`config.mk`:
```
export PLATFORM = ihp-sg13g2
export DESIGN_NAME = rr_arb4
export DESIGN_NICKNAME = d
export VERILOG_FILES = /design/src/rtl/arb_pkg.sv /design/src/rtl/prio_enc4.sv /design/src/rtl/rr_arb4.sv
export SDC_FILE = /design/constraint.sdc
export NUM_CORES = 1
export LEC_CHECK = 0
export CAP_MARGIN = 20
export CORE_ASPECT_RATIO = 0.9
export CORE_MARGIN = 20
export CORE_UTILIZATION = 35
export DETAILED_ROUTE_END_ITERATION = 16
export DONT_BUFFER_PORTS = 1
export PLACE_DENSITY_LB_ADDON = 0.05
export SETUP_SLACK_MARGIN = 0.2
export SYNTH_ARGS = -nofsm -noshare
export SYNTH_HDL_FRONTEND = slang
export SYNTH_SLANG_ARGS = --single-unit
export TNS_END_PERCENT = 20
```
`constraint.sdc`:
```
create_clock -name clk -period 1.1 [get_ports clk]
set_clock_uncertainty 0.05 [all_clocks]
set_input_delay 0 -clock clk [delete_from_list [all_inputs] [get_ports clk]]
set_output_delay 0 -clock clk [all_outputs]
set_load 0.02 [all_outputs]
```
`src/rtl/arb_pkg.sv`:
```
// Shared definitions for the round-robin arbiter: FSM encoding, requester
// count, pointer reset value and the request rotation helper.
package arb_pkg;

  typedef enum logic {
    IDLE  = 1'b0,
    GRANT = 1'b1
  } state_t;

  localparam int NREQ = 4;
  localparam logic [1:0] PTR_RST = 2'b11;

  // Rotate right by n so that bit i of the result is x[(i+n) mod 4]
  function automatic logic [NREQ-1:0] rotr4(input logic [NREQ-1:0] x,
                                            input logic [1:0] n);
    logic [2*NREQ-1:0] dbl;
    dbl = {x, x} >> n;
    return dbl[NREQ-1:0];
  endfunction

endpackage

```
`src/rtl/prio_enc4.sv`:
```
// Combinational 4-to-2 priority encoder, lowest index wins; y is 00 and
// v is 0 when no input is set.
module prio_enc4 (
  input  logic [3:0] a,
  output logic [1:0] y,
  output logic       v
);

  always_comb begin
    y = 2'd0;
    v = |a;
    if (a[0])      y = 2'd0;
    else if (a[1]) y = 2'd1;
    else if (a[2]) y = 2'd2;
    else if (a[3]) y = 2'd3;
  end

endmodule

```
`src/rtl/rr_arb4.sv`:
```
// Four-requester round-robin arbiter with hold limit; grants are held until
// done, request withdrawal or the hold limit, then one idle cycle follows.
module rr_arb4
  import arb_pkg::*;
#(
  parameter int HOLD_MAX = 8
) (
  input  logic            clk,
  input  logic            rst_n,
  input  logic [NREQ-1:0] req,
  input  logic            done,
  output logic [NREQ-1:0] gnt,
  output logic [1:0]      gnt_id,
  output logic            gnt_valid,
  output logic            timeout
);

  localparam logic [3:0] HOLD_LAST = 4'(HOLD_MAX - 1);

  state_t          state, state_nxt;
  logic [1:0]      ptr, ptr_nxt;
  logic [3:0]      hcnt, hcnt_nxt;
  logic [NREQ-1:0] gnt_nxt;
  logic [1:0]      gnt_id_nxt;
  logic            gnt_valid_nxt;
  logic            timeout_nxt;

  logic [NREQ-1:0] rot_req;
  logic [1:0]      enc_y;
  logic            enc_v;
  logic [1:0]      win;
  logic            limit_hit;

  // Rotating the requests puts the slot after the last winner at bit 0
  assign rot_req = rotr4(req, ptr + 2'd1);

  prio_enc4 u_enc (
    .a (rot_req),
    .y (enc_y),
    .v (enc_v)
  );

  assign win       = enc_y + ptr + 2'd1;
  assign limit_hit = (hcnt == HOLD_LAST);

  always_ff @(posedge clk or negedge rst_n) begin
    if (!rst_n) begin
      state     <= IDLE;
      ptr       <= PTR_RST;
      hcnt      <= 4'd0;
      gnt       <= '0;
      gnt_id    <= 2'd0;
      gnt_valid <= 1'b0;
      timeout   <= 1'b0;
    end else begin
      state     <= state_nxt;
      ptr       <= ptr_nxt;
      hcnt      <= hcnt_nxt;
      gnt       <= gnt_nxt;
      gnt_id    <= gnt_id_nxt;
      gnt_valid <= gnt_valid_nxt;
      timeout   <= timeout_nxt;
    end
  end

  // A withdrawn request or done masks the timeout even on the limit cycle
  always_comb begin
    state_nxt     = state;
    ptr_nxt       = ptr;
    hcnt_nxt      = hcnt;
    gnt_nxt       = gnt;
    gnt_id_nxt    = gnt_id;
    gnt_valid_nxt = gnt_valid;
    timeout_nxt   = 1'b0;
    case (state)
      IDLE: begin
        if (enc_v) begin
          state_nxt     = GRANT;
          ptr_nxt       = win;
          hcnt_nxt      = 4'd0;
          gnt_nxt       = 4'b0001 << win;
          gnt_id_nxt    = win;
          gnt_valid_nxt = 1'b1;
        end
      end
      GRANT: begin
        if (done || !req[gnt_id] || limit_hit) begin
          state_nxt     = IDLE;
          gnt_nxt       = '0;
          gnt_id_nxt    = 2'd0;
          gnt_valid_nxt = 1'b0;
          timeout_nxt   = limit_hit && !done && req[gnt_id];
        end else begin
          hcnt_nxt = hcnt + 4'd1;
        end
      end
      default: state_nxt = IDLE;
    endcase
  end

endmodule

```
`ihp-sg13g2_excerpts/config.mk`:
```
# Excerpt of ihp-sg13g2/config.mk
# A value set with ?= is a default, which the design's own settings replace.
export DONT_USE_CELLS += \
sg13g2_lgcp_1 \
sg13g2_sighold \
sg13g2_slgcp_1 \
sg13g2_dfrbp_2
export IO_PLACER_V ?= Metal2
export IO_PLACER_H ?= Metal3
export CORE_MARGIN ?= 17.5
export PLACE_DENSITY ?= 0.65
export MIN_ROUTING_LAYER    ?= Metal2
export MAX_ROUTING_LAYER    ?= Metal5
```
`ihp-sg13g2_excerpts/tech.lef`:
```
# Excerpt of ihp-sg13g2/lef/sg13g2_tech.lef
LAYER Metal1
  TYPE ROUTING ;
  DIRECTION HORIZONTAL ;
  PITCH 0.42 ;
  WIDTH 0.16 ;
END Metal1
LAYER Metal2
  TYPE ROUTING ;
  DIRECTION VERTICAL ;
  PITCH 0.48 ;
  WIDTH 0.20 ;
END Metal2
LAYER Metal3
  TYPE ROUTING ;
  DIRECTION HORIZONTAL ;
  PITCH 0.42 ;
  WIDTH 0.20 ;
END Metal3
LAYER Metal4
  TYPE ROUTING ;
  DIRECTION VERTICAL ;
  PITCH 0.48 ;
  WIDTH 0.20 ;
END Metal4
LAYER Metal5
  TYPE ROUTING ;
  DIRECTION HORIZONTAL ;
  PITCH 0.42 ;
  WIDTH 0.20 ;
END Metal5
# Excerpt of ihp-sg13g2/lef/sg13g2_stdcell.lef
SITE CoreSite
  CLASS CORE ;
  SIZE 0.48 BY 3.78 ;
END CoreSite
```
`ihp-sg13g2_excerpts/setRC.tcl`:
```
# Excerpt of ihp-sg13g2/setRC.tcl
# kohm/um and pF/um, for estimates until the routed wires are extracted.
set_layer_rc -layer Metal2 -resistance 2.53519E-03 -capacitance 1.69121E-04
set_layer_rc -layer Metal3 -resistance 1.54329E-03 -capacitance 1.82832E-04
set_layer_rc -layer Metal4 -resistance 6.31424E-04 -capacitance 1.66454E-04
set_layer_rc -layer Metal5 -resistance 6.84051E-04 -capacitance 8.57431E-05
set_wire_rc -signal -resistance 2.07259E-03 -capacitance 1.73072E-04
set_wire_rc -clock -resistance 2.48603E-03 -capacitance 1.44812E-04
```
`ihp-sg13g2_excerpts/cells.lib`:
```
/* An excerpt, not the whole library; the values are those that the flow read. Cells: for some kinds
   of gate, the type with the most instances after synthesis (run 1). It also covers part of the
   worst setup path after layout (run 1). Some of that path's arcs have their delay table, with only
   the index points near the path's slews and loads. Of an arc's conditions, only those that set its
   delay on the path are kept. Further tables are examples, with their first few index points only.
   Everything else is left out. */
/* ihp-sg13g2/lib/sg13g2_stdcell_typ_1p20V_25C.lib */
library (sg13g2_stdcell_typ_1p20V_25C) {
  delay_model : table_lookup;
  capacitive_load_unit (1,pf);
  leakage_power_unit : "1pW";
  time_unit : "1ns";
  voltage_unit : "1V";
  input_threshold_pct_fall : 50;
  input_threshold_pct_rise : 50;
  nom_temperature : 25;
  nom_voltage : 1.2;
  output_threshold_pct_fall : 50;
  output_threshold_pct_rise : 50;
  slew_lower_threshold_pct_fall : 20;
  slew_lower_threshold_pct_rise : 20;
  slew_upper_threshold_pct_fall : 80;
  slew_upper_threshold_pct_rise : 80;
  operating_conditions (sg13g2_stdcell_typ_1p20V_25C) {
    process : 1;
    temperature : 25;
    voltage : 1.2;
  }
  lu_table_template (TIMING_DELAY_7x7ds1) {
    variable_1 : input_net_transition;
    variable_2 : total_output_net_capacitance;
  }
  power_lut_template (passive_POWER_7x1ds1) {
    variable_1 : input_transition_time;
  }
  cell (sg13g2_dfrbpq_1) {
    area : 48.9888;
    cell_leakage_power : 510.516;
    pin (Q) {
      direction : "output";
      function : "IQ";
      max_capacitance : 0.3;
    }
    pin (CLK) {
      direction : "input";
      capacitance : 0.00276968;
      internal_power () {
        rise_power (passive_POWER_7x1ds1) {
          index_1 ("0.0186, 0.0966, 0.174");
          values ( \
            "0.0110468, 0.0106605, 0.0106869" \
          );
        }
      }
    }
    pin (D) {
      direction : "input";
      capacitance : 0.00141962;
    }
    pin (RESET_B) {
      direction : "input";
      capacitance : 0.00508666;
    }
    ff (IQ,IQN) {
      clear : "RESET_B'";
      clocked_on : "CLK";
      next_state : "D";
    }
  }
  cell (sg13g2_dfrbpq_2) {
    area : 50.8032;
    pin (Q) {
      direction : "output";
      function : "IQ";
      max_capacitance : 0.6;
      timing () {
        related_pin : "CLK";
        timing_sense : non_unate;
        timing_type : rising_edge;
        cell_fall (TIMING_DELAY_7x7ds1) {
          index_1 ("0.0186, 0.0966");
          index_2 ("0.001, 0.0468, 0.078");
          values ( \
            "0.166796, 0.229169, 0.264228", \
            "0.204373, 0.266674, 0.301771" \
          );
        }
      }
    }
    pin (CLK) {
      direction : "input";
      capacitance : 0.00277906;
    }
    pin (D) {
      direction : "input";
      capacitance : 0.00142328;
    }
    pin (RESET_B) {
      direction : "input";
      capacitance : 0.00513072;
    }
    ff (IQ,IQN) {
      clear : "RESET_B'";
      clocked_on : "CLK";
      next_state : "D";
    }
  }
  cell (sg13g2_mux4_1) {
    area : 38.1024;
    pin (X) {
      direction : "output";
      function : "(A0*(!S0*!S1))+(A1*(S0*!S1))+(A2*(!S0*S1))+(A3*(S0*S1))";
      max_capacitance : 0.3;
      timing () {
        related_pin : "S0";
        timing_sense : negative_unate;
        timing_type : combinational;
        when : "(A2 * !A3 * S1)";
        cell_rise (TIMING_DELAY_7x7ds1) {
          index_1 ("0.0186, 0.0966, 0.174");
          index_2 ("0.001, 0.0234, 0.039");
          values ( \
            "0.175779, 0.256402, 0.301511", \
            "0.21308, 0.294029, 0.338883", \
            "0.238237, 0.318773, 0.363891" \
          );
        }
      }
    }
    pin (A0) {
      direction : "input";
      capacitance : 0.0027824;
    }
    pin (A1) {
      direction : "input";
      capacitance : 0.00275974;
    }
    pin (A2) {
      direction : "input";
      capacitance : 0.00278105;
    }
    pin (A3) {
      direction : "input";
      capacitance : 0.00284281;
    }
    pin (S0) {
      direction : "input";
      capacitance : 0.00824878;
    }
    pin (S1) {
      direction : "input";
      capacitance : 0.00501805;
    }
  }
  cell (sg13g2_nand2b_2) {
    area : 14.5152;
    pin (Y) {
      direction : "output";
      function : "!(!A_N*B)";
      max_capacitance : 0.6;
      timing () {
        related_pin : "B";
        timing_sense : negative_unate;
        timing_type : combinational;
        cell_fall (TIMING_DELAY_7x7ds1) {
          index_1 ("0.0186, 0.0966, 0.174");
          index_2 ("0.001, 0.0468");
          values ( \
            "0.0274965, 0.129096", \
            "0.0485484, 0.170376", \
            "0.0602434, 0.206255" \
          );
        }
      }
    }
    pin (A_N) {
      direction : "input";
      capacitance : 0.00219968;
    }
    pin (B) {
      direction : "input";
      capacitance : 0.00561566;
    }
  }
  cell (sg13g2_nor2_1) {
    area : 7.2576;
    cell_leakage_power : 82.9235;
    pin (Y) {
      direction : "output";
      function : "!(A+B)";
      max_capacitance : 0.3;
    }
    pin (A) {
      direction : "input";
      capacitance : 0.00304068;
    }
    pin (B) {
      direction : "input";
      capacitance : 0.00291906;
    }
  }
  cell (sg13g2_o21ai_1) {
    area : 9.072;
    cell_leakage_power : 126.64;
    pin (Y) {
      direction : "output";
      function : "!((A1+A2)*B1)";
      max_capacitance : 0.3;
      timing () {
        related_pin : "A2";
        timing_sense : negative_unate;
        timing_type : combinational;
        cell_fall (TIMING_DELAY_7x7ds1) {
          index_1 ("0.0186, 0.0966, 0.174");
          index_2 ("0.001, 0.0234");
          values ( \
            "0.0393224, 0.133673", \
            "0.0625656, 0.168741", \
            "0.0752713, 0.197652" \
          );
        }
      }
    }
    pin (A1) {
      direction : "input";
      capacitance : 0.00337155;
    }
    pin (A2) {
      direction : "input";
      capacitance : 0.0033406;
    }
    pin (B1) {
      direction : "input";
      capacitance : 0.00320963;
    }
  }
  cell (sg13g2_or2_1) {
    area : 9.072;
    pin (X) {
      direction : "output";
      function : "(A+B)";
      max_capacitance : 0.3;
      timing () {
        related_pin : "B";
        timing_sense : positive_unate;
        timing_type : combinational;
        cell_fall (TIMING_DELAY_7x7ds1) {
          index_1 ("0.0186, 0.0966, 0.174, 0.3294");
          index_2 ("0.001, 0.0234");
          values ( \
            "0.0860163, 0.150795", \
            "0.117977, 0.183621", \
            "0.140645, 0.207804", \
            "0.173712, 0.24389" \
          );
        }
      }
    }
    pin (A) {
      direction : "input";
      capacitance : 0.00246875;
    }
    pin (B) {
      direction : "input";
      capacitance : 0.00229712;
    }
  }
}
```
==> After elaboration in Yosys (flattened, before gate mapping) <==
Index checks and enable logic that the tools add are counted.
{ "op_classes": {"n_addsub": 4, "multipliers": 0, "n_div": 0, "magnitude_cmp": 1, "n_eq_ne": 4, "shifts": 2, "n_mux": 23, "bitwise_logic": 1, "n_reduce_logical": 10} }
{ "op_table": {"columns": ["op", "n"], "rows": [
  ["$mux 4", 4],
  ["$pmux 4 s2", 2],
  ["$mux 2", 6],
  ["$shr 8x2->4", 1],
  ["$mux 1", 7],
  ["$reduce_and 2->1", 3],
  ["$add 2x1->2 const B", 2],
  ["$add 4x1->4 const B", 1],
  ["$eq 4x3->1 const B", 1],
  ["$ne 2x2->1 const B", 2],
  ["$pmux 1 s2", 2],
  ["$pmux 2 s2", 1],
  ["$reduce_or 4->1", 1],
  ["$shl 1x2->4 const A", 1],
  ["$lt 2x3->1 const B", 1],
  ["$add 2x2->2", 1],
  ["$bmux 1 s2", 1],
  ["$logic_and 1x1->1", 2],
  ["$logic_not 1->1", 2],
  ["$logic_or 1x1->1", 2],
  ["$ne 2x1->1 const B", 1],
  ["$not 1->1", 1]
]} }
{ "word_totals": {"reg_bits": 15, "latchBits": 0, "ramBits": 0, "mem_bits_ro": 0, "inputBits": 7, "out_inout_bits": 8, "word_cells": 52, "n_memories": 0} }

==> Depth between registers and ports, before layout <==
Gate-level depths: netlist (run 1).
{ "depth": {"depth_word": 11, "mapped_depth": 6, "ltp_nobuf": 5} }

==> Cells and area by module <==
A second synthesis (run 1) with hierarchy kept.
{ "unflattened": {"cells_unflattened": 103, "area_unflattened_um2": 1725.4} }
{ "by_module_without_submodules": {"columns": ["mod", "instances", "cells_each", "area_per_inst_um2", "seq_area_each_um2"], "rows": [
  ["rr_arb4", 1, 97, 1663.7, 734.8],
  ["prio_enc4", 1, 6, 61.7, 0.0]
]} }

==> Worst setup path before layout (run 1) <==
OpenSTA, ideal clock, no wires.
{ "synth_path": {"kind": "reg2reg", "from": "register gnt_id[0]", "to": "register gnt[0]", "setup_ns": 0.119, "t_arrival_ns": 0.857, "slack_ns": 0.074, "stages_incl_launch_ff": 6, "cell_sequence": "dfrbpq_1 mux4_1 a22oi_1 nor2_2 and2_1 a21o_1"} }
{ "synth_via": {"elab_chain_cells": 7} }
{ "synth_rtl": {"columns": ["element", "line", "text"], "rows": [
  ["start: declaration", "rr_arb4.sv:13", "output logic [1:0] gnt_id,"],
  ["start signal: assignment", "rr_arb4.sv:60", "gnt_id <= gnt_id_nxt;"],
  ["$bmux 1 s2", "rr_arb4.sv:87", "if (done || !req[gnt_id] || limit_hit) begin"],
  ["$mux 1 (not written as such)", "rr_arb4.sv:87", null],
  ["$logic_not 1->1", "rr_arb4.sv:87", null],
  ["$logic_or 1x1->1 (2 in a row)", "rr_arb4.sv:87", null],
  ["$ne 2x1->1 (no source line)", null, null],
  ["$reduce_and 2->1 (no source line)", null, null],
  ["end signal: assignment", "rr_arb4.sv:59", "gnt <= gnt_nxt;"],
  ["end: declaration", "rr_arb4.sv:12", "output logic [NREQ-1:0] gnt,"]
]} }
No other way between the ends. The select of a mux whose other input is x is not followed.
A chain may end at the register's enable or synchronous reset.

==> Final worst setup path (run 1) <==
{ "layout_path": {"from": "register gnt_id[0]", "to": "register hcnt[2]"} }
{ "layout_via": {"elab_chain_cells": 7} }
{ "layout_rtl": {"columns": ["element", "line", "text"], "rows": [
  ["$bmux 1 s2", "rr_arb4.sv:87", null],
  ["$mux 1 (not written as such)", "rr_arb4.sv:87", null],
  ["$logic_not 1->1", "rr_arb4.sv:87", null],
  ["$logic_or 1x1->1 (2 in a row)", "rr_arb4.sv:87", null],
  ["$ne 2x2->1 (no source line)", null, null],
  ["$reduce_and 2->1 (no source line)", null, null],
  ["end signal: assignment", "rr_arb4.sv:58", "hcnt <= hcnt_nxt;"],
  ["end: declaration", "rr_arb4.sv:22", "logic [3:0] hcnt, hcnt_nxt;"]
]} }
No other way between the ends. The select of a mux whose other input is x is not followed.

==> Use of the excerpt's cells after synthesis (run 1) <==
{ "synth_cell_usage": {"columns": ["cell", "n", "total_area_um2"], "rows": [
  ["dfrbpq_1", 15, 734.8],
  ["o21ai_1", 8, 72.6],
  ["nor2_1", 8, 58.1],
  ["or2_1", 3, 27.2],
  ["mux4_1", 1, 38.1],
  ["nand2b_2", 1, 14.5],
  ["types not in the excerpt (22)", 61, 676.6],
  ["total", 97, 1621.9]
]} }

==> Cell delays on the worst setup path of the routed design (run 1) <==
Extracted parasitics: loads include the wires, and delays are computed at the effective capacitance, not at the whole load.
{ "layout_launch": {"kind": "reg2reg", "launch_clk_at_ns": 0.1807} }
{ "layout_arcs": {"columns": ["cell", "arc", "edges", "input_wire_delay_ns", "input_slew_ns", "load_pF", "arc_delay_ns"], "rows": [
  ["dfrbpq_2", "CLK to Q", "rise to fall", 0.0000, 0.0346, 0.0105, 0.1874],
  ["mux4_1", "S0 to X", "fall to rise", 0.0001, 0.0297, 0.0129, 0.2238],
  ["nand2b_2", "B to Y", "rise to fall", 0.0001, 0.0716, 0.0328, 0.1217],
  ["or2_1", "B to X", "fall to fall", 0.0003, 0.1142, 0.0037, 0.1311],
  ["a22oi_1", "B1 to Y", "fall to rise", 0.0000, 0.0315, 0.0049, 0.0851],
  ["o21ai_1", "A2 to Y", "rise to fall", 0.0000, 0.0807, 0.0025, 0.0649]
]} }
{ "layout_path_end": {"t_arrival_ns": 0.9954, "required_time_ns": 1.1134, "slack_ns": 0.1180} }

==> impl_metrics.json, run 1 <==
{
  "status": "finished, final reports clean",
  "grt_pass1_wl_um": 4490,
  "worstPathRequired_ns": 1.11,
  "total_power_mw": 2.10,
  "crit_chain": "mux4_1 > nand2b_2 > or2_1 > a22oi_1 > o21ai_1",
  "boundaryPins": 15,
  "tightest_slew_ns": 0.225,
  "antenna_cells": 0,
  "tns_ns": 0,
  "ys_ff_latch": 15,
  "nFillCells": 276,
  "rsz0062_at_grt": "yes",
  "yosys_most_used_dff": "dfrbpq_1",
  "via_per_inst": 6.29,
  "finalSetupViolCount": 0,
  "synth_area_um2": 1620,
  "whs_endpoint": "ptr[1]$_DFFE_PN1P_",
  "rr_worst_depth": 5,
  "synth_top_area_frac": 0.453,
  "clk_pin_slew_worst_paths_ns": 0.03,
  "post-route-period-util": 0.893,
  "rr_endpoint": "hcnt[2]$_DFFE_PN0P_",
  "rows": 16,
  "regToRegSetupSlack_ns": 0.12,
  "nNetsFinal": 122,
  "clk_latency_ns": 0.19,
  "dieWidth_um": 112,
  "critPathMaxStageDelay_ns": 0.22,
  "r2r-start": "gnt_id[0]$_DFFE_PN0P_",
  "leakagePower_nw": 168,
  "vias": 730,
  "worstSetupPathType": "reg -> reg",
  "htreeDepth": 2,
  "grt_usage": 0.0369,
  "tritoncts": "built",
  "hpwl_um": 2110,
  "synth_comb_area_leader": "simple AND/OR/NAND/NOR gates",
  "yosys.cell_types.count": 28,
  "crit_path_end_kind": "flip-flop",
  "coreArea_um2": 4330,
  "period_minus_slack_ns": 0.982,
  "hold_depth": 3,
  "clock-root-buffer": "buf_4",
  "antenna_found_initial": 0,
  "initial_core_util": 0.375,
  "grt_max_degree": 16,
  "hold_violations": 0,
  "synth_most_common_cell": "dfrbpq_1",
  "die-area_um2": 11700,
  "power.density_nw_per_um2": 1190,
  "tap-cell-count": 0,
  "clock_sinks": 15,
  "yosysSeqAreaShare": 0.453,
  "clock.fmax_mhz": 1020,
  "maxCapViolCount": 0,
  "setup_slack_ns": 0.118,
  "synth_nets": 104,
  "hold_class": "in -> reg",
  "ys_top_cells_by_area": "dfrbpq_1, a21o_1, o21ai_1",
  "wl_um": 2870,
  "start_kind": "flip-flop",
  "dr.first_iter.drc_count": 31,
  "drv_slew": 0,
  "synthXorXnorAreaFrac": 0.0179,
  "dp_slack_ns": 0.0794,
  "die_h_um": 105,
  "synth_compound_area_frac": 0.184,
  "grt_pass1_vias": 755,
  "timing.hold.ws_ns": 0.0152,
  "multi_input_area_um2": 744,
  "slowest_stage": "mux4_1",
  "drive_gt1_frac": 0.147,
  "fanout_violations": 0,
  "clk_path_buf_depth": 2,
  "routedWlPerCell_um": 24.7,
  "drtAntennaViolNets": 0,
  "grt_overflow": 0,
  "critical_path.max_fanout": 7,
  "final_util": 0.407,
  "crit_arrival_ns": 1.00,
  "syn2layout_area_growth_pct": 8.50,
  "synthMuxAreaShare": 0.0235,
  "yosysTopAreaCell": "dfrbpq_1",
  "syn_area_per_cell_um2": 16.7,
  "cts_buffers": 5,
  "irDropWorstVdd_v": 0.00336,
  "drc": 0,
  "slew_headroom": 0.910,
  "yosys-top-cells-count": "dfrbpq_1, inv_1, nor2_1, o21ai_1, a21o_1",
  "setup.worst_path.start": "gnt_id[0]$_DFFE_PN0P_",
  "final-seq-area_um2": 740,
  "synthSimpleGateAreaFrac": 0.228,
  "netlist_instances": 97,
  "globalplace.congestion": 0.486,
  "ys_warn_count": 1,
  "drt_pass1_iterations": 4,
  "hp-start": "req[2]",
  "port_buffers": 0
}
==> metrics by stage <==
stage	area, µm²	cells
2_1_floorplan	1620	97
3_3_place_gp	1570	101
3_5_place_dp	1570	101
4_1_cts	1740	114
5_1_grt	1760	116
6_report	1760	116
==> placed cells by master, fill, tap and decap left out, types with 2 or more instances in the layout <==
| cell type | instances |
|---|---|
| a21o_1 | 7 |
| a21oi_1 | 4 |
| a221oi_1 | 4 |
| a22oi_1 | 4 |
| and2_1 | 2 |
| buf_1 | 13 |
| buf_4 | 5 |
| dfrbpq_1 | 12 |
| dfrbpq_2 | 3 |
| dlygate4sd3_1 | 3 |
| inv_1 | 8 |
| nand2_1 | 6 |
| nand3_1 | 5 |
| nor2_1 | 7 |
| nor2_2 | 2 |
| nor2b_1 | 4 |
| nor3_1 | 3 |
| o21ai_1 | 8 |
| or2_1 | 3 |
==> critical path, delay by kind of cell, from the launching register on <==
kind | cells | cell delay, ns
compound gates | 2 | 0.15
flops | 1 | 0.19
mux | 1 | 0.22
simple gates | 2 | 0.25
==> registers in the layout, summed over array words and instances, names as in the netlist <==
register   flops
hcnt           4
gnt_valid      1
ptr            2
gnt_id         2
gnt            4
state          1
timeout        1
==> layer usage <==
layer   vias up  track usage  routed length, µm
Metal2      335       0.0793               1400
Metal1      391            -                  -
Metal3        4       0.0693               1470
Metal5        -            0                  0
Metal4        0            0                  2
==> power by group <==
group / internal, mW / switching [mW]
clock network: 0.189 / 0.134
registers: 1.02 / 0.146
logic: 0.288 / 0.317
total: 1.50 / 0.596
==> cell type report <==
cell class,instances,area share
Clock inverter,1,0.00309
Timing Repair Buffer,15,0.0784
Clock buffer,7,0.0495
Inverter,8,0.0258
Sequential cell,15,0.421
Multi-Input combinational cell,70,0.423
==> how the worst max path moves through the flow <==
stage	cells after the start	slack, ns	endpoint
detailed placement	4	0.08	gnt_id[1]$_DFFE_PN0P_
floorplan	5	0.14	gnt[0]$_DFFE_PN0P_
global route	5	0.07	gnt[0]$_DFFE_PN0P_
global placement	4	0.06	gnt_id[1]$_DFFE_PN0P_
CTS	5	0.13	gnt[0]$_DFFE_PN0P_
finish	5	0.12	hcnt[2]$_DFFE_PN0P_
==> logic make-up (layout without fill, tap and decap cells) <==
family	Yosys count	in the layout
muxes	1	1
AOI/OAI and AO/OA	27	27
and+or+nand+nor	40	40
buffers and inverters	12	31
DFF	15	15
xor gates and xnor gates	2	2
==> repair_timing <==
item | 4_1_cts | 5_1_grt
hold buffers | 3 | 0
setup buffers | 2 | 0
resized for setup | 1 | 4
setup endpoints to repair | 12 | 15
endpoints found under the hold margin | 17 | 0
pin swaps | 3 | 2
(Power assumes the default switching activity.)
==> run 2: changes to the inputs <==
Settings changed: CTS_CLUSTER_SIZE set to 8, HOLD_SLACK_MARGIN set to 0.06.
==> impl_metrics.json, run 2 (same netlist as run 1, synthesis figures left out) <==
{
  "via_per_inst": 6.27,
  "hold_class": "in -> reg",
  "nNetsFinal": 125,
  "boundaryPins": 15,
  "drtAntennaViolNets": 0,
  "die-area_um2": 11700,
  "tightest_slew_ns": 0.225,
  "post-route-period-util": 0.894,
  "route.metal4.wl_um": 5,
  "hpwl_um": 2110,
  "slew_headroom": 0.910,
  "tap-cell-count": 0,
  "finalSetupViolCount": 0,
  "irDropWorstVdd_v": 0.00336,
  "clock.fmax_mhz": 1020,
  "tritoncts": "built",
  "clock-root-buffer": "buf_4",
  "routedWlPerCell_um": 24.4,
  "antenna_found_initial": 0,
  "worstSetupPathType": "reg -> reg",
  "drive_gt1_frac": 0.143,
  "drv_slew": 0,
  "grt_pass1_wl_um": 4510,
  "clk_latency_ns": 0.19,
  "wl_um": 2900,
  "period_minus_slack_ns": 0.984,
  "crit_path_end_kind": "flip-flop",
  "drt-metal2-wl_um": 1390,
  "dieWidth_um": 112,
  "port_buffers": 0,
  "r2r-start": "gnt_id[0]$_DFFE_PN0P_",
  "clk_pin_slew_worst_paths_ns": 0.04,
  "drt_pass1_iterations": 4,
  "vias": 746,
  "setup.worst_path.start": "gnt_id[0]$_DFFE_PN0P_",
  "clk_path_buf_depth": 2,
  "leakagePower_nw": 165,
  "power.density_nw_per_um2": 1160,
  "rsz0062_at_grt": "yes",
  "hold_violations": 0,
  "tns_ns": 0,
  "htreeDepth": 2,
  "worstPathRequired_ns": 1.11,
  "die_h_um": 105,
  "hp-start": "req[3]",
  "clock_sinks": 15,
  "dr.first_iter.drc_count": 34,
  "final_cell_mix": "buf_1, dfrbpq_1, inv_1, o21ai_1",
  "initial_core_util": 0.375,
  "wl_metal3_um": 1500,
  "coreArea_um2": 4330,
  "dpl-instance-area_um2": 1570,
  "rows": 16,
  "top_regs": "gnt (4), hcnt (4)",
  "start_kind": "flip-flop",
  "antenna_cells": 0,
  "finalInstanceArea_um2": 1810,
  "final_common_cell": "buf_1",
  "maxCapViolCount": 0,
  "grt_pass1_vias": 784,
  "nFillCells": 275,
  "status": "finished, final reports clean",
  "grt_overflow": 0,
  "syn2layout_area_growth_pct": 11.5,
  "grt_usage": 0.0370,
  "drc": 0,
  "cts_buffers": 5,
  "globalplace.congestion": 0.486,
  "grt_max_degree": 16,
  "crit_arrival_ns": 1.00,
  "critical_path.max_fanout": 7,
  "fanout_violations": 0
}
## run 2: path summary, 6_finish.rpt
path                            cells after the start  slack [ns]             endpoint
min in group asynchronous                           2        0.48   gnt[3]$_DFFE_PN0P_
max in group asynchronous                           2        0.46   ptr[1]$_DFFE_PN1P_
worst min-delay path                                3        0.07      state$_DFF_PN0_
worst max-delay path                                5        0.12  hcnt[2]$_DFFE_PN0P_
worst max register to register                      5        0.12  hcnt[2]$_DFFE_PN0P_
worst min register to register                      1        0.26  hcnt[3]$_DFFE_PN0P_
## run 2: per-layer routing
metal | vias up | part of all wire | GRT usage
Metal1 | 397 | - | -
Metal2 | 345 | 0.48 | 0.0756
Metal5 | - | 0 | 0
Metal3 | 4 | 0.52 | 0.0724
Metal4 | 0 | 0.0017 | 0
## run 2: repair_timing
action	CTS	global route
endpoints found under the hold margin	21	0
gates cloned	0	0
hold buffers	6	0
setup buffers	2	0
resized for setup	1	4
pin swaps	3	2
setup endpoints to repair	12	15
## run 2: per-stage QoR
step / utilization / setup WS [ns] / total power [mW] / hold slack [ns] / instances
floorplan: - / 0.139 / 1.63 / 0.0470 / 97
global placement: 0.364 / 0.0637 / 1.74 / 0.0543 / 101
detailed placement: 0.364 / 0.0794 / 1.73 / 0.0566 / 101
CTS: 0.413 / 0.128 / 2.10 / 0.0634 / 117
global route: 0.418 / 0.0685 / 2.23 / 0.0685 / 119
finish: 0.418 / 0.116 / 2.10 / 0.0659 / 119
## run 2: report_power, final
part           switching [mW]  internal [mW]  total [mW]
Sequential              0.146           1.02        1.17
Combinational           0.318          0.294       0.612
Clock                   0.134          0.189       0.323
## run 2: cell type report
type / instances / area [µm²] / area share
timing repair buffer: 18 / 187 / 0.103
clock inverter: 1 / 5.44 / 0.00301
inverter: 8 / 45.4 / 0.0251
sequential: 15 / 740 / 0.409
multi-input combinational: 70 / 744 / 0.411
clock buffer: 7 / 87.1 / 0.0481
## run 2: critical path: stages, from the launching register on
cell and delay (ns):
dfrbpq_2 0.19, mux4_1 0.22, nand2b_2 0.12, or2_1 0.13, a22oi_1 0.09, o21ai_1 0.06
==> run 3: changes to the inputs <==
Clock period 1.1 ns to 1.04 ns, I/O delays scaled along.
==> impl_metrics.json, run 3 (same netlist as run 1, synthesis figures left out) <==
{
  "cts_buffers": 5,
  "drt_pass1_iterations": 4,
  "clock_sinks": 15,
  "crit_cells": 5,
  "power.density_nw_per_um2": 1230,
  "rr_worst_depth": 5,
  "hpwl_um": 2090,
  "final_cell_mix": "buf_1, dfrbpq_1, inv_1",
  "irDropWorstVdd_v": 0.00945,
  "grt_overflow": 0,
  "slowest_stage": "mux4_1",
  "path_buf_inv": 0,
  "antenna_found_initial": 0,
  "fanout_violations": 0,
  "die-area_um2": 11700,
  "port_buffers": 0,
  "worstSetupPathType": "reg -> reg",
  "crit_path_end_kind": "flip-flop",
  "hold_violations": 0,
  "clock-root-buffer": "buf_4",
  "tritoncts": "built",
  "routedWlPerCell_um": 24.2,
  "tns_ns": 0,
  "grt_pass1_vias": 752,
  "wl_um": 2970,
  "syn2layout_area_growth_pct": 13.0,
  "drc": 0,
  "final_common_cell": "buf_1",
  "die_h_um": 105,
  "route.metal4.wl_um": 63,
  "clk_pin_slew_worst_paths_ns": 0.04,
  "slew_headroom": 0.912,
  "grt_usage": 0.0359,
  "coreArea_um2": 4330,
  "top_regs": "gnt (4), hcnt (4)",
  "critPathMaxStageDelay_ns": 0.25,
  "rsz0062_at_grt": "yes",
  "grt_pass1_wl_um": 4460,
  "antenna_cells": 0,
  "dieWidth_um": 112,
  "via_per_inst": 6.31,
  "nNetsFinal": 129,
  "hold_depth": 3,
  "tap-cell-count": 0,
  "clk_path_buf_depth": 2,
  "drive_gt1_frac": 0.154,
  "htreeDepth": 2,
  "leakagePower_nw": 161,
  "drtAntennaViolNets": 0,
  "grt_max_degree": 16,
  "hold_class": "in -> reg",
  "tightest_slew_ns": 0.220,
  "finalSetupViolCount": 0,
  "clk_latency_ns": 0.19,
  "rows": 16,
  "crit_chain": "mux4_1 > a22oi_1 > nor2_2 > and2_1 > a21o_1",
  "clock.fmax_mhz": 1030,
  "drt-metal2-wl_um": 1400,
  "boundaryPins": 15,
  "wl_metal3_um": 1510,
  "post-route-period-util": 0.936,
  "nFillCells": 281,
  "cp_top_family": "multiplexers",
  "maxCapViolCount": 0,
  "dr.first_iter.drc_count": 21,
  "status": "finished, final reports clean",
  "start_kind": "flip-flop",
  "dp.cells": 102,
  "final_cells": 123,
  "period_minus_slack_ns": 0.973,
  "initial_core_util": 0.375,
  "vias": 776,
  "worstPathRequired_ns": 1.06,
  "drv_slew": 0,
  "crit_arrival_ns": 1.00,
  "critical_path.max_fanout": 6,
  "globalplace.congestion": 0.486
}
run 3: timing repair:
action,in CTS,in global routing
endpoints found under the hold margin,21,1
pin swaps,2,4
endpoints found under the setup margin,14,15
gates cloned,0,0
setup buffers,1,5
resized for setup,1,5
hold buffers,3,2
run 3: stage by stage:
| step | setup slack [ns] | cell area [µm²] | utilization | power (mW) | hold slack [ns] |
|---|---|---|---|---|---|
| 3_5_place_dp | 0.0273 | 1580 | 0.366 | 1.84 | 0.0573 |
| 4_1_cts | 0.0542 | 1740 | 0.401 | 2.22 | 0.0261 |
| 6_report | 0.0669 | 1830 | 0.424 | 2.25 | 0.0299 |
| 2_1_floorplan | 0.0794 | 1620 | - | 1.73 | 0.0470 |
| 3_3_place_gp | 0.0216 | 1580 | 0.366 | 1.85 | 0.0545 |
| 5_1_grt | 0.0211 | 1830 | 0.424 | 2.39 | 0.0705 |
run 3: final cells by class:
cell class | count | area, µm² | share of cell area
clock buffers | 7 | 87.1 | 0.0475
clock inverters | 1 | 5.44 | 0.00297
inverters | 8 | 43.5 | 0.0238
multi-input cells | 70 | 744 | 0.406
flip-flops and latches | 15 | 744 | 0.406
repair buffers | 22 | 209 | 0.114
run 3: path summary, 6_finish.rpt:
path	start	slack, ns	end
setup / recovery	gnt_id[0]$_DFFE_PN0P_	0.07	gnt[2]$_DFFE_PN0P_
hold / removal	req[2]	0.03	ptr[1]$_DFFE_PN1P_
setup reg to reg	gnt_id[0]$_DFFE_PN0P_	0.07	gnt[2]$_DFFE_PN0P_
hold reg to reg	hcnt[3]$_DFFE_PN0P_	0.27	hcnt[3]$_DFFE_PN0P_
max in group asynchronous	rst_n	0.40	ptr[0]$_DFFE_PN1P_
min in group asynchronous	rst_n	0.49	gnt[1]$_DFFE_PN0P_
run 3: routing by layer:
layer | GRT usage | vias to the layer above | share of wire
Metal1 | - | 405 | -
Metal2 | 0.0793 | 353 | 0.47
Metal3 | 0.0659 | 18 | 0.51
Metal4 | 0 | 0 | 0.021
Metal5 | 0 | - | 0
run 3: power by group:
part	internal, mW	total (mW)	switching (mW)
sequential	1.09	1.24	0.149
combinational	0.321	0.667	0.346
clock	0.200	0.341	0.141
run 3: worst min-delay path: cells and delay by family:
kind | cells | cell delay [ns]
compound gates | 2 | 0.14
simple gates | 1 | 0.09
